**src/rtl/alu_seq_if.sv**
```systemverilog
// Request/response bundle for alu_seq: operation handshake in, result/flags handshake out.
interface alu_seq_if #(
    parameter int WIDTH = 16
);
    logic             in_valid;
    logic             in_ready;
    logic [WIDTH-1:0] a;
    logic [WIDTH-1:0] b;
    logic [2:0]       opcode;
    logic             c_in;
    logic             out_valid;
    logic             out_ready;
    logic [WIDTH-1:0] result;
    logic             c_out;
    logic             zero;
    logic             negative;
    logic             overflow;

    modport master (
        output in_valid, a, b, opcode, c_in, out_ready,
        input  in_ready, out_valid, result, c_out, zero, negative, overflow
    );

    modport slave (
        input  in_valid, a, b, opcode, c_in, out_ready,
        output in_ready, out_valid, result, c_out, zero, negative, overflow
    );
endinterface

```
**src/rtl/alu_seq.sv**
```systemverilog
// Handshaked ALU: single-cycle add/sub/logic, iterative shifts (1 bit/cycle) and shift-add multiply.
// Result and flags are held in registers until the consumer takes them.
module alu_seq #(
    parameter int WIDTH = 16
) (
    input logic     clk,
    input logic     rst_n,
    alu_seq_if.slave bus
);
    localparam int SHW = $clog2(WIDTH);
    localparam logic [2:0] OP_ADD = 3'b000, OP_SUB = 3'b001, OP_AND = 3'b010, OP_OR = 3'b011,
                           OP_XOR = 3'b100, OP_SHL = 3'b101, OP_SHR = 3'b110, OP_MUL = 3'b111;
    localparam logic [SHW:0] MUL_ITERS = (SHW+1)'(WIDTH);
    localparam logic [SHW:0] LAST_ITER = (SHW+1)'(1);

    typedef enum logic [1:0] {IDLE, BUSY, DONE} state_t;

    state_t           state_q, state_d;
    logic             ready_w, accept, multi, load_res;
    logic [SHW-1:0]   shamt;
    logic [2:0]       op_q;
    logic [SHW:0]     cnt_q;
    logic [WIDTH-1:0] a_q, work_q, p_hi_q;
    logic [WIDTH-1:0] result_q, res_d, alu_res, b_eff;
    logic             c_out_q, zero_q, neg_q, ovf_q, c_d, v_d, alu_c, alu_v;
    logic [WIDTH:0]   sum, mac;
    logic [WIDTH-1:0] sh_next, hi_next, lo_next;
    logic             sh_bit;

    function automatic logic add_ovf(input logic signed [WIDTH-1:0] x, input logic signed [WIDTH-1:0] y,
                                     input logic signed [WIDTH-1:0] s);
        return (x[WIDTH-1] == y[WIDTH-1]) && (s[WIDTH-1] != x[WIDTH-1]);
    endfunction

    assign shamt   = bus.b[SHW-1:0];
    assign ready_w = rst_n && ((state_q == IDLE) || (state_q == DONE && bus.out_ready));
    assign accept  = bus.in_valid && ready_w;

    always_comb begin
        b_eff   = (bus.opcode == OP_SUB) ? ~bus.b : bus.b;
        sum     = {1'b0, bus.a} + {1'b0, b_eff} + {{WIDTH{1'b0}}, bus.c_in};
        alu_res = bus.a;
        alu_c   = 1'b0;
        alu_v   = 1'b0;
        case (bus.opcode)
            OP_ADD, OP_SUB: begin
                alu_res = sum[WIDTH-1:0];
                alu_c   = sum[WIDTH];
                alu_v   = add_ovf(bus.a, b_eff, sum[WIDTH-1:0]);
            end
            OP_AND:  alu_res = bus.a & bus.b;
            OP_OR:   alu_res = bus.a | bus.b;
            OP_XOR:  alu_res = bus.a ^ bus.b;
            default: ; // zero-distance shifts pass a through; MUL never completes here
        endcase
        multi = (bus.opcode == OP_MUL) ||
                ((bus.opcode == OP_SHL || bus.opcode == OP_SHR) && shamt != '0);
    end

    // work_q holds the shifting operand, or the multiplier / low product half for MUL
    always_comb begin
        sh_next = (op_q == OP_SHL) ? {work_q[WIDTH-2:0], 1'b0} : {1'b0, work_q[WIDTH-1:1]};
        sh_bit  = (op_q == OP_SHL) ? work_q[WIDTH-1] : work_q[0];
        mac     = {1'b0, p_hi_q} + (work_q[0] ? {1'b0, a_q} : {(WIDTH+1){1'b0}});
        hi_next = mac[WIDTH:1];
        lo_next = {mac[0], work_q[WIDTH-1:1]};
    end

    always_comb begin
        state_d  = state_q;
        load_res = 1'b0;
        res_d    = alu_res;
        c_d      = alu_c;
        v_d      = alu_v;
        case (state_q)
            IDLE, DONE: begin
                if (accept) begin
                    state_d  = multi ? BUSY : DONE;
                    load_res = !multi;
                end else if (state_q == DONE && bus.out_ready) begin
                    state_d = IDLE;
                end
            end
            BUSY: begin
                v_d   = 1'b0;
                res_d = (op_q == OP_MUL) ? lo_next : sh_next;
                c_d   = (op_q == OP_MUL) ? (|hi_next) : sh_bit;
                if (cnt_q == LAST_ITER) begin
                    state_d  = DONE;
                    load_res = 1'b1;
                end
            end
            default: state_d = IDLE;
        endcase
    end

    always_ff @(posedge clk) begin
        if (!rst_n) state_q <= IDLE;
        else        state_q <= state_d;
    end

    always_ff @(posedge clk) begin
        if (!rst_n) begin
            result_q <= '0;
            c_out_q  <= 1'b0;
            zero_q   <= 1'b0;
            neg_q    <= 1'b0;
            ovf_q    <= 1'b0;
            cnt_q    <= '0;
        end else begin
            if (load_res) begin
                result_q <= res_d;
                c_out_q  <= c_d;
                zero_q   <= (res_d == '0);
                neg_q    <= res_d[WIDTH-1];
                ovf_q    <= v_d;
            end
            if (accept)                cnt_q <= (bus.opcode == OP_MUL) ? MUL_ITERS : {1'b0, shamt};
            else if (state_q == BUSY)  cnt_q <= cnt_q - LAST_ITER;
        end
    end

    always_ff @(posedge clk) begin
        if (accept) begin
            op_q   <= bus.opcode;
            a_q    <= bus.a;
            work_q <= (bus.opcode == OP_MUL) ? bus.b : bus.a;
            p_hi_q <= '0;
        end else if (state_q == BUSY) begin
            if (op_q == OP_MUL) begin
                p_hi_q <= hi_next;
                work_q <= lo_next;
            end else begin
                work_q <= sh_next;
            end
        end
    end

    assign bus.in_ready  = ready_w;
    assign bus.out_valid = (state_q == DONE);
    assign bus.result    = result_q;
    assign bus.c_out     = c_out_q;
    assign bus.zero      = zero_q;
    assign bus.negative  = neg_q;
    assign bus.overflow  = ovf_q;
endmodule
```
**src/flat_wrapper.sv**
```systemverilog
// flat-port wrapper written by rule: the top's interface ports become plain ports
module alu_seq_flat 
#(
    parameter int WIDTH = 16
)
  (clk, rst_n, bus_in_valid, bus_a, bus_b, bus_opcode, bus_c_in, bus_out_ready, bus_in_ready, bus_out_valid, bus_result, bus_c_out, bus_zero, bus_negative, bus_overflow);
  alu_seq_if #(.WIDTH(WIDTH)) bus_i ();
  input logic clk;
  input logic rst_n;
  input wire logic [$bits(bus_i.in_valid)-1:0] bus_in_valid;
  input wire logic [$bits(bus_i.a)-1:0] bus_a;
  input wire logic [$bits(bus_i.b)-1:0] bus_b;
  input wire logic [$bits(bus_i.opcode)-1:0] bus_opcode;
  input wire logic [$bits(bus_i.c_in)-1:0] bus_c_in;
  input wire logic [$bits(bus_i.out_ready)-1:0] bus_out_ready;
  output wire logic [$bits(bus_i.in_ready)-1:0] bus_in_ready;
  output wire logic [$bits(bus_i.out_valid)-1:0] bus_out_valid;
  output wire logic [$bits(bus_i.result)-1:0] bus_result;
  output wire logic [$bits(bus_i.c_out)-1:0] bus_c_out;
  output wire logic [$bits(bus_i.zero)-1:0] bus_zero;
  output wire logic [$bits(bus_i.negative)-1:0] bus_negative;
  output wire logic [$bits(bus_i.overflow)-1:0] bus_overflow;
  assign bus_i.in_valid = bus_in_valid;
  assign bus_i.a = bus_a;
  assign bus_i.b = bus_b;
  assign bus_i.opcode = bus_opcode;
  assign bus_i.c_in = bus_c_in;
  assign bus_i.out_ready = bus_out_ready;
  assign bus_in_ready = bus_i.in_ready;
  assign bus_out_valid = bus_i.out_valid;
  assign bus_result = bus_i.result;
  assign bus_c_out = bus_i.c_out;
  assign bus_zero = bus_i.zero;
  assign bus_negative = bus_i.negative;
  assign bus_overflow = bus_i.overflow;
  alu_seq #(.WIDTH(WIDTH)) u_core (.clk(clk), .rst_n(rst_n), .bus(bus_i));
endmodule
```
**config.mk**
```make
export PLATFORM = asap7
export DESIGN_NAME = alu_seq_flat
export DESIGN_NICKNAME = d
export VERILOG_FILES = /design/src/rtl/alu_seq_if.sv /design/src/rtl/alu_seq.sv /design/src/flat_wrapper.sv
export SDC_FILE = /design/constraint.sdc
export NUM_CORES = 1
export LEC_CHECK = 0
export BUFFER_PORTS_ARGS = -buffer_cell BUFx2_ASAP7_75t_R
export CAP_MARGIN = 0
export CORE_MARGIN = 1
export CORE_UTILIZATION = 45
export CORNER = WC
export DETAILED_ROUTE_END_ITERATION = 6
export GPL_TIMING_DRIVEN = 1
export PLACE_DENSITY = 0.73
export SETUP_SLACK_MARGIN = 40.0
export SLEW_MARGIN = 20
export SYNTH_ARGS = -nofsm -noshare
export SYNTH_HDL_FRONTEND = slang
export SYNTH_SLANG_ARGS = --single-unit
```
**constraint.sdc**
```tcl
# times in ps, capacitances in fF
create_clock -name clk -period 1530 [get_ports clk]
set_input_delay 459 -clock clk [delete_from_list [all_inputs] [get_ports clk]]
set_output_delay 459 -clock clk [all_outputs]
set_load 10 [all_outputs]
```
==> After elaboration in Yosys (flattened, before gate mapping) <==
Cells that the tools add are included.
{ "totals": {"regBits": 78, "input_bits": 40, "output_inout_bits": 22, "elab_cells": 80} }
{ "classes": {"n_addsub": 4, "eq_ne": 16, "mux": 26, "n_bitwise": 4, "n_reduce_logical": 19} }
{ "op_table": {"columns": ["op", "n"], "rows": [
  ["two-way mux 16 bit", 8],
  ["one-hot mux 16 bit (4 select lines)", 1],
  ["== test 3 bit, second input constant", 6],
  ["adder 16 x 16 -> 17 bit", 1],
  ["adder 16 x 17 -> 17 bit", 1],
  ["adder 17 x 1 -> 17 bit", 1],
  ["bitwise AND 16 bit", 1],
  ["zero test 16 bit", 1],
  ["inverter 16 bit", 1],
  ["OR 16 bit", 1],
  ["OR reduction 16 bit", 1],
  ["bitwise XOR 16 bit", 1],
  ["two-way mux 5 bit", 3],
  ["two-way mux 1 bit", 8],
  ["two-way mux 2 bit", 4],
  ["== test 3 x 2 -> 1 bit, second input constant", 2],
  ["== test 5 x 1 -> 1 bit, second input constant", 1],
  ["logical AND 1 bit", 5],
  ["subtractor 5 x 1 -> 5 bit, second input constant", 1],
  ["one-hot mux 2 bit (2 select lines)", 1],
  ["AND reduction 2 bit", 2],
  ["nonzero test 4 bit", 1],
  ["OR reduction 2 bit", 2],
  ["== test 3 x 1 -> 1 bit, second input constant", 1],
  ["12 further kinds", 14]
]} }

==> Longest topological paths before layout <==
Gate-level depths: netlist (run 1).
{ "depth": {"ltp_word": 8, "mapped_depth": 19, "mapped_depth_nobuf": 16} }

==> Least setup slack after synthesis (run 1) <==
Ideal clock, no wire load.
{ "synth_path": {"path_type": "input port to flip-flop", "start": "input bus_opcode[1]", "end": "register u_core.zero_q (netlist: u_core.bus.zero)", "setup_time_ps": 28.2, "arrival_ps": 1278.7, "required_time_ps": 1501.8, "path_slack_ps": 223.1, "cell_stages": 18, "path_buffers": 3, "path_cell_list": "BUFx6f > NOR2x2 > AND2x2 > BUFx3 > BUFx2 > XNOR2x2 > FAx1 > INVx1 > FAx1 > OA31x2 > OA33x2 > XNOR2x2 > OA211x2 > OA31x2 > AND5x1 > AND5x1 > AND5x1 > AO21x2"} }
{ "synth_via": {"elab_chain_len": 7, "elab_cells_between_ends": 21, "cone_classes": "add/sub: 2; eq/ne: 7; mux: 5; reduce/logical: 7"} }
{ "synth_rtl": {"columns": ["item", "line", "text"], "rows": [
  ["from (decl)", "flat_wrapper.sv:13", "input wire logic [$bits(bus_i.opcode)-1:0] bus_opcode;"],
  ["== test 3 x 1 -> 1 bit or == test 3 bit (tied branches)", "alu_seq.sv:40, alu_seq.sv:45, alu_seq.sv:57", null],
  ["two-way mux 16 bit or logical OR 1 bit (tied branches)", "alu_seq.sv:40, alu_seq.sv:57", null],
  ["adder 16 x 16 -> 17 bit or logical AND 1 bit (tied branches)", "alu_seq.sv:41, alu_seq.sv:57", null],
  ["adder 17 x 1 -> 17 bit or logical OR 1 bit (tied branches)", "alu_seq.sv:41, alu_seq.sv:56", null],
  ["one-hot mux 16 bit (4 select lines) or zero test 1 bit (tied branches)", "alu_seq.sv:45, alu_seq.sv:79", null],
  ["two-way mux 16 bit or two-way mux 1 bit (tied branches)", "alu_seq.sv:75, alu_seq.sv:77", null],
  ["zero test 16 bit or one-hot mux 1 bit (2 select lines) (tied branches)", "alu_seq.sv:114, alu_seq.sv:75", null],
  ["to (signal assigned)", "alu_seq.sv:114", "zero_q <= (res_d == '0);"],
  ["to (decl)", "alu_seq.sv:25", "logic c_out_q, zero_q, neg_q, ovf_q, c_d, v_d, alu_c, alu_v;"]
]} }
Parallel ways exist; a longest one is shown, timed or not.
A chain may end at the register's enable or synchronous reset.

==> Worst setup path in the final report (run 1) <==
{ "layout_path": {"start": "input bus_opcode[2]", "end": "register u_core.zero_q (netlist: u_core.bus.zero)"} }
Same word-level chain as after synthesis.

==> flow_summary.yaml, run 1 <==
drt:
  wl_per_cell_um: 2.25
  drtPass1Iterations: 4
  drc: 0
  via_per_inst: 8.04
  drt_iter0_drc: 327
  vias: 8800
  wl_mm: 2.46
  ant_nets: 0
critical_path:
  crit_path_frequent_cell: "AND5x1"
  worstPathArrival_ps: 1359
  critical_path.max_stage_delay_ps: 106
  slowest_stage: "AND2x2"
  startpoint_type: "primary input"
  required_ps: 1605
  worst-path-max-fanout: 20
  path_cells: "BUFx2 -> NOR2x2 -> AND2x2 -> XNOR2x2 -> FAx1 -> INVx1 -> FAx1 -> OA31x2 -> OA33x2 -> XNOR2x2 -> OA211x2 -> OA31x2 -> AND5x1 -> AND5x1 -> AND5x1 -> AO21x2"
  endpoint_kind: "flop"
  worstSetupPathType: "primary input to flop"
global_routing:
  grtUsagem3_pct: 18.6
  grt_pass1_vias: 7784
  grtUsageTotal_pct: 9.15
  grt_max_degree: 37
  grt_use_m2_pct: 22.2
  grt_pass1_wl_mm: 3.86
  top_usage_layer: "M2"
  grt_overflow: 0
  use_m4_pct: 1.38
sta:
  rsz0062_at_grt: "no"
  setup_viol: 0
  hold_viol: 0
  fin_skew_ps: 8.08
  max_slew_margin_pct: 34.4
  finalCriticalPeriod_ps: 1285
  finalCritPeriodShare_pct: 84.0
  finalSetupTns_ps: 0
  slew_viol_final: 0
  worstMarginPinSlew_ps: 210
  fmax_mhz: 778
place:
  place.gp.congestion: 0.570
  placed_cell_area_um2: 113
  io_buffers: 61
  hpwl_mm: 1.88
finish:
  layout_common_cells: "146 x AO21x1, 92 x INVx1, 76 x DFFHQNx1"
  drive_gt1_share_pct: 38.9
  nets: 1017
  diodes: 0
  mostFrequentLayoutCell: "AO21x1"
  final_cell_area_um2: 116
  area_growth_pct: 2.26
clock_network:
  clk_latency_ps: 97
  post-cts-setup-buffers: 0
  cts_buffers: 9
  cts.sinks: 77
  clockBufferDepth: 2
  post_cts_resized: 0
  root_buffer: "BUFx4"
  cts_hold_buf: 0
  cts_tree: "built"
  cts_htree_levels: 3
  clk_pin_slew_ps: 41
synth:
  yosysWarnings: 1
  yosysTopAreaCell: "DFFHQNx1"
  yosysSeqAreaShare_pct: 19.9
  syn_nets: 1048
  synth_top_area_share_pct: 19.9
  yosys.cell_types.count: 44
  async_flop_share_pct: 0
  synth_top_flop_cell: "DFFHQNx1"
  ys_ff_latch: 77
  synth_area_leaders: "DFFHQNx1 20%, AO21x1 11%, XNOR2x2 7.2%"
  syn_avg_cell_area_um2: 0.113
  syn_area_um2: 113
  synthCells: 1004
floorplanning:
  die_w_um: 17.9
  num_rows: 58
  die_height_um: 17.9
  io_pins: 62
  dieArea_um2: 319
  initial_core_util_pct: 45.6
  core_um2: 248
power:
  peakVddDrop_mv: 0.633
  powerDensity_nw_per_um2: 1490
  leakage_nw: 1340
job:
  maxCapViolations: 0
run_status:
  status: "finished clean"
worst_hold_path:
  hold_path.class: "flop to flop"
through the flow:
stage / std cells / hold slack, ps / setup WS (ps) / util, % / total power (W)
after floorplan: 1004 / 82.5 / 223 / - / 0.000131
after global placement: 1078 / 86.3 / 160 / 45.6 / 0.000137
after detailed placement: 1078 / 87.9 / 144 / 45.6 / 0.000137
after CTS: 1094 / 88.7 / 248 / 46.7 / 0.000172
after global routing: 1094 / 92.6 / 216 / 46.7 / 0.000177
final: 1094 / 88.0 / 245 / 46.7 / 0.000172
layer usage:
metal	vias up	routed length, um
M1	3431	-
M2	4751	941
M3	552	1220
M4	66	233
M5	0	69
M6	0	0
M7	-	0
worst paths after layout:
| path | start | end | slack (ps) | cells after the start |
|---|---|---|---|---|
| max | bus_opcode[2] | u_core.bus.zero | 245 | 16 |
| min | u_core.bus.result[13] | u_core.bus.result[13] | 88 | 1 |
| max reg2reg | u_core.a_q[1] | u_core.bus.c_out | 600 | 16 |
| min reg2reg | u_core.bus.result[13] | u_core.bus.result[13] | 88 | 1 |
kinds of logic after synthesis:
group | Yosys count | share of synthesized area, %
compound gates | 383 | 37.6
simple gates | 268 | 21.4
buf+inv | 206 | 11.2
flops | 77 | 19.9
xor+xnor | 62 | 8.82
fa+ha+maj | 8 | 1.19
cells in the mapped netlist (all sizes together) (10+ instances only):
cell    instances
AO32           10
INV            93
OR2            35
AND3           48
OA211          65
NAND2          44
DFFHQN         77
OA21           67
AO21          147
BUF           113
NOR2           46
OAI21          14
OR3            38
AOI21          16
AO221          21
AND2           37
XNOR2          53
AO22           10
power breakdown:
group	internal, W	switching, W	leakage (nW)
Sequential	0.0000561	0.00000693	217
Combinational	0.0000354	0.0000359	1080
Clock	0.0000174	0.0000192	38.4
Total	0.000109	0.0000620	1340
sequential cells by signal, indices dropped and copies added (netlist names):
| name | count |
|---|---|
| u_core.a_q | 16 |
| u_core.bus.result | 16 |
| u_core.p_hi_q | 16 |
| u_core.work_q | 16 |
| u_core.cnt_q | 5 |
| u_core.op_q | 3 |
| u_core.state_q | 2 |
| u_core.bus.c_out | 1 |
| u_core.bus.overflow | 1 |
| u_core.bus.zero | 1 |
worst max-delay path: cells and delay by family:
family          cells  cell delay, ps
compound gates      5             231
xor+xnor            2             117
fa+ha+maj           2             128
simple gates        5             341
buf+inv             2              79
cell type report:
type                            count  area, um2
Clock buffer                       11       1.56
Clock inverter                      5      0.962
Fill cell                        1297        132
Inverter                           93       4.08
Multi-Input combinational cell    721       78.0
Sequential cell                    77       22.5
Tap cell                          116       3.38
Timing Repair Buffer               71       5.18
No activity file was read; power rests on OpenSTA's default activity.
==> run 2, diff against run 1 <==
PLACE_DENSITY = 0.76   (was 0.73)
clock period = 1040 ps   (was 1530 ps; I/O delays follow)
==> flow_summary.yaml, run 2 (synthesized netlist as in run 1, its figures left out) <==
clock_network:
  cts_buffers: 9
  cts_tree: "built"
  post_cts_resized: 0
  cts.sinks: 77
  cts_hold_buf: 0
  clk_latency_ps: 97
  cts_htree_levels: 3
  root_buffer: "BUFx4"
  clk_pin_slew_ps: 35
  clockBufferDepth: 2
  post-cts-setup-buffers: 0
global_routing:
  grt_pass1_wl_mm: 3.84
  grt_overflow: 0
  grt_pass1_vias: 7825
  grt_max_degree: 39
  grtUsageTotal_pct: 9.07
finish:
  area_growth_pct: 3.75
  layout_common_cells: "146 x AO21x1, 92 x INVx1, 89 x BUFx2"
  nets: 1038
  mostFrequentLayoutCell: "AO21x1"
  drive_gt1_share_pct: 40.1
  stdcell_count: 1115
  final_cell_area_um2: 117
  final_util_pct: 47.3
  diodes: 0
  fillers: 1289
critical_path:
  r2r-end: "u_core.bus.c_out"
  worstPathArrival_ps: 1015
  reg2reg_slack_ps: 106
  worstRegToRegCells: 16
  worst-path-max-fanout: 4
  endpoint_kind: "flop"
  rr_startpoint: "u_core.a_q[0]"
  required_ps: 1115
  worstSetupPathType: "primary input to flop"
  startpoint_type: "primary input"
power:
  peakVddDrop_mv: 0.930
  powerDensity_nw_per_um2: 2230
  leakage_nw: 1380
sta:
  finalSetupTns_ps: 0
  hold_viol: 0
  setup_ws_ps: 100
  max_slew_margin_pct: 33.2
  finalCriticalPeriod_ps: 940
  slew_viol_final: 0
  setup_viol: 0
  fmax_mhz: 1060
  worstMarginPinSlew_ps: 214
  finalCritPeriodShare_pct: 90.4
  rsz0062_at_grt: "no"
  fin_skew_ps: 7.46
floorplanning:
  core_um2: 248
  num_rows: 58
  initial_core_util_pct: 45.6
  die_height_um: 17.9
  io_pins: 62
  dieArea_um2: 319
  die_w_um: 17.9
drt:
  vias: 8880
  maxUsedRoutingLayer: "M5"
  drc: 0
  ant_nets: 0
  wl_mm: 2.45
  drt_iter0_drc: 266
  m3_length_mm: 1.22
  m2_length_um: 891
  via_per_inst: 7.96
  wl_m4_um: 269
  wl_per_cell_um: 2.20
  drtPass1Iterations: 4
place:
  place.gp.congestion: 0.592
  placedCellCount: 1097
  io_buffers: 61
  hpwl_mm: 1.86
  pre_cts_ws_ps: -3.26
  placed_cell_area_um2: 115
job:
  maxCapViolations: 0
worst_hold_path:
  min_from: "u_core.cnt_q[2]"
  hold_path_depth: 1
  hold_path.class: "flop to flop"
  worst_hold_path.endpoint: "u_core.cnt_q[2]"
run_status:
  status: "finished clean"
==> run 2: changes by cell type in the layout (fill, tap and decap cells not counted) <==
| cell | delta |
|---|---|
| BUFx3 | +2 |
| BUFx24 | +1 |
| CKINVDCx5p33 | -2 |
| BUFx10 | +1 |
| BUFx2 | +18 |
| INVx3 | +1 |
| INVx5 | -1 |
| AND2x2 | -1 |
| AND2x4 | +1 |
| INVx6 | -1 |
| BUFx6f | +2 |
==> run 2: how the worst max path moves through the flow <==
stage / from / cells after the start / end
final: bus_opcode[2] / 17 / u_core.bus.zero
after global routing: bus_opcode[2] / 17 / u_core.bus.zero
after CTS: bus_opcode[2] / 17 / u_core.bus.zero
after detailed placement: bus_opcode[2] / 17 / u_core.bus.zero
after global placement: bus_opcode[2] / 17 / u_core.bus.zero
after floorplan: bus_opcode[1] / 18 / u_core.bus.zero
==> run 2: critical path, stage by stage <==
cell      delay [ps]
BUFx2             32
NOR2x2            21
AND2x4            31
XNOR2x2           55
FAx1              41
INVx1             32
FAx1              58
INVx1             31
OR3x1             47
OA211x2           57
OAI22x1           22
AOI221x1          42
NOR2x1            23
AND5x1            63
AND5x1            58
AND5x1            57
AO21x2            32
==> run 2: cell type report <==
class | count | area (um2) | share of cell area [%]
multi-input combinational | 721 | 78.0 | 66.5
sequential | 77 | 22.5 | 19.2
timing repair buffer | 92 | 6.88 | 5.87
inverter | 93 | 4.08 | 3.48
tap | 116 | 3.38 | 2.88
clock buffer | 14 | 2.27 | 1.94
clock inverter | 2 | 0.175 | 0.149
==> run 2: through the flow <==
step,power [W],hold WS [ps]
6_report,0.000262,89.5
5_1_grt,0.000269,93.5
4_1_cts,0.000261,89.5
3_5_place_dp,0.000203,89.1
3_3_place_gp,0.000202,89.1
2_1_floorplan,0.000192,82.5
==> run 2: metal layers <==
metal | GRT usage, % | up-vias
M1 | - | 3475
M4 | 1.13 | 64
M5 | 2.45 | 0
M6 | 0 | 0
M7 | 0 | -
M2 | 22.2 | 4753
M3 | 18.3 | 588
==> run 2: power breakdown <==
| part | total (W) | internal [W] | switching [W] |
|---|---|---|---|
| registers | 0.0000929 | 0.0000826 | 0.0000101 |
| clock network | 0.0000608 | 0.0000350 | 0.0000257 |
| logic | 0.000108 | 0.0000537 | 0.0000534 |
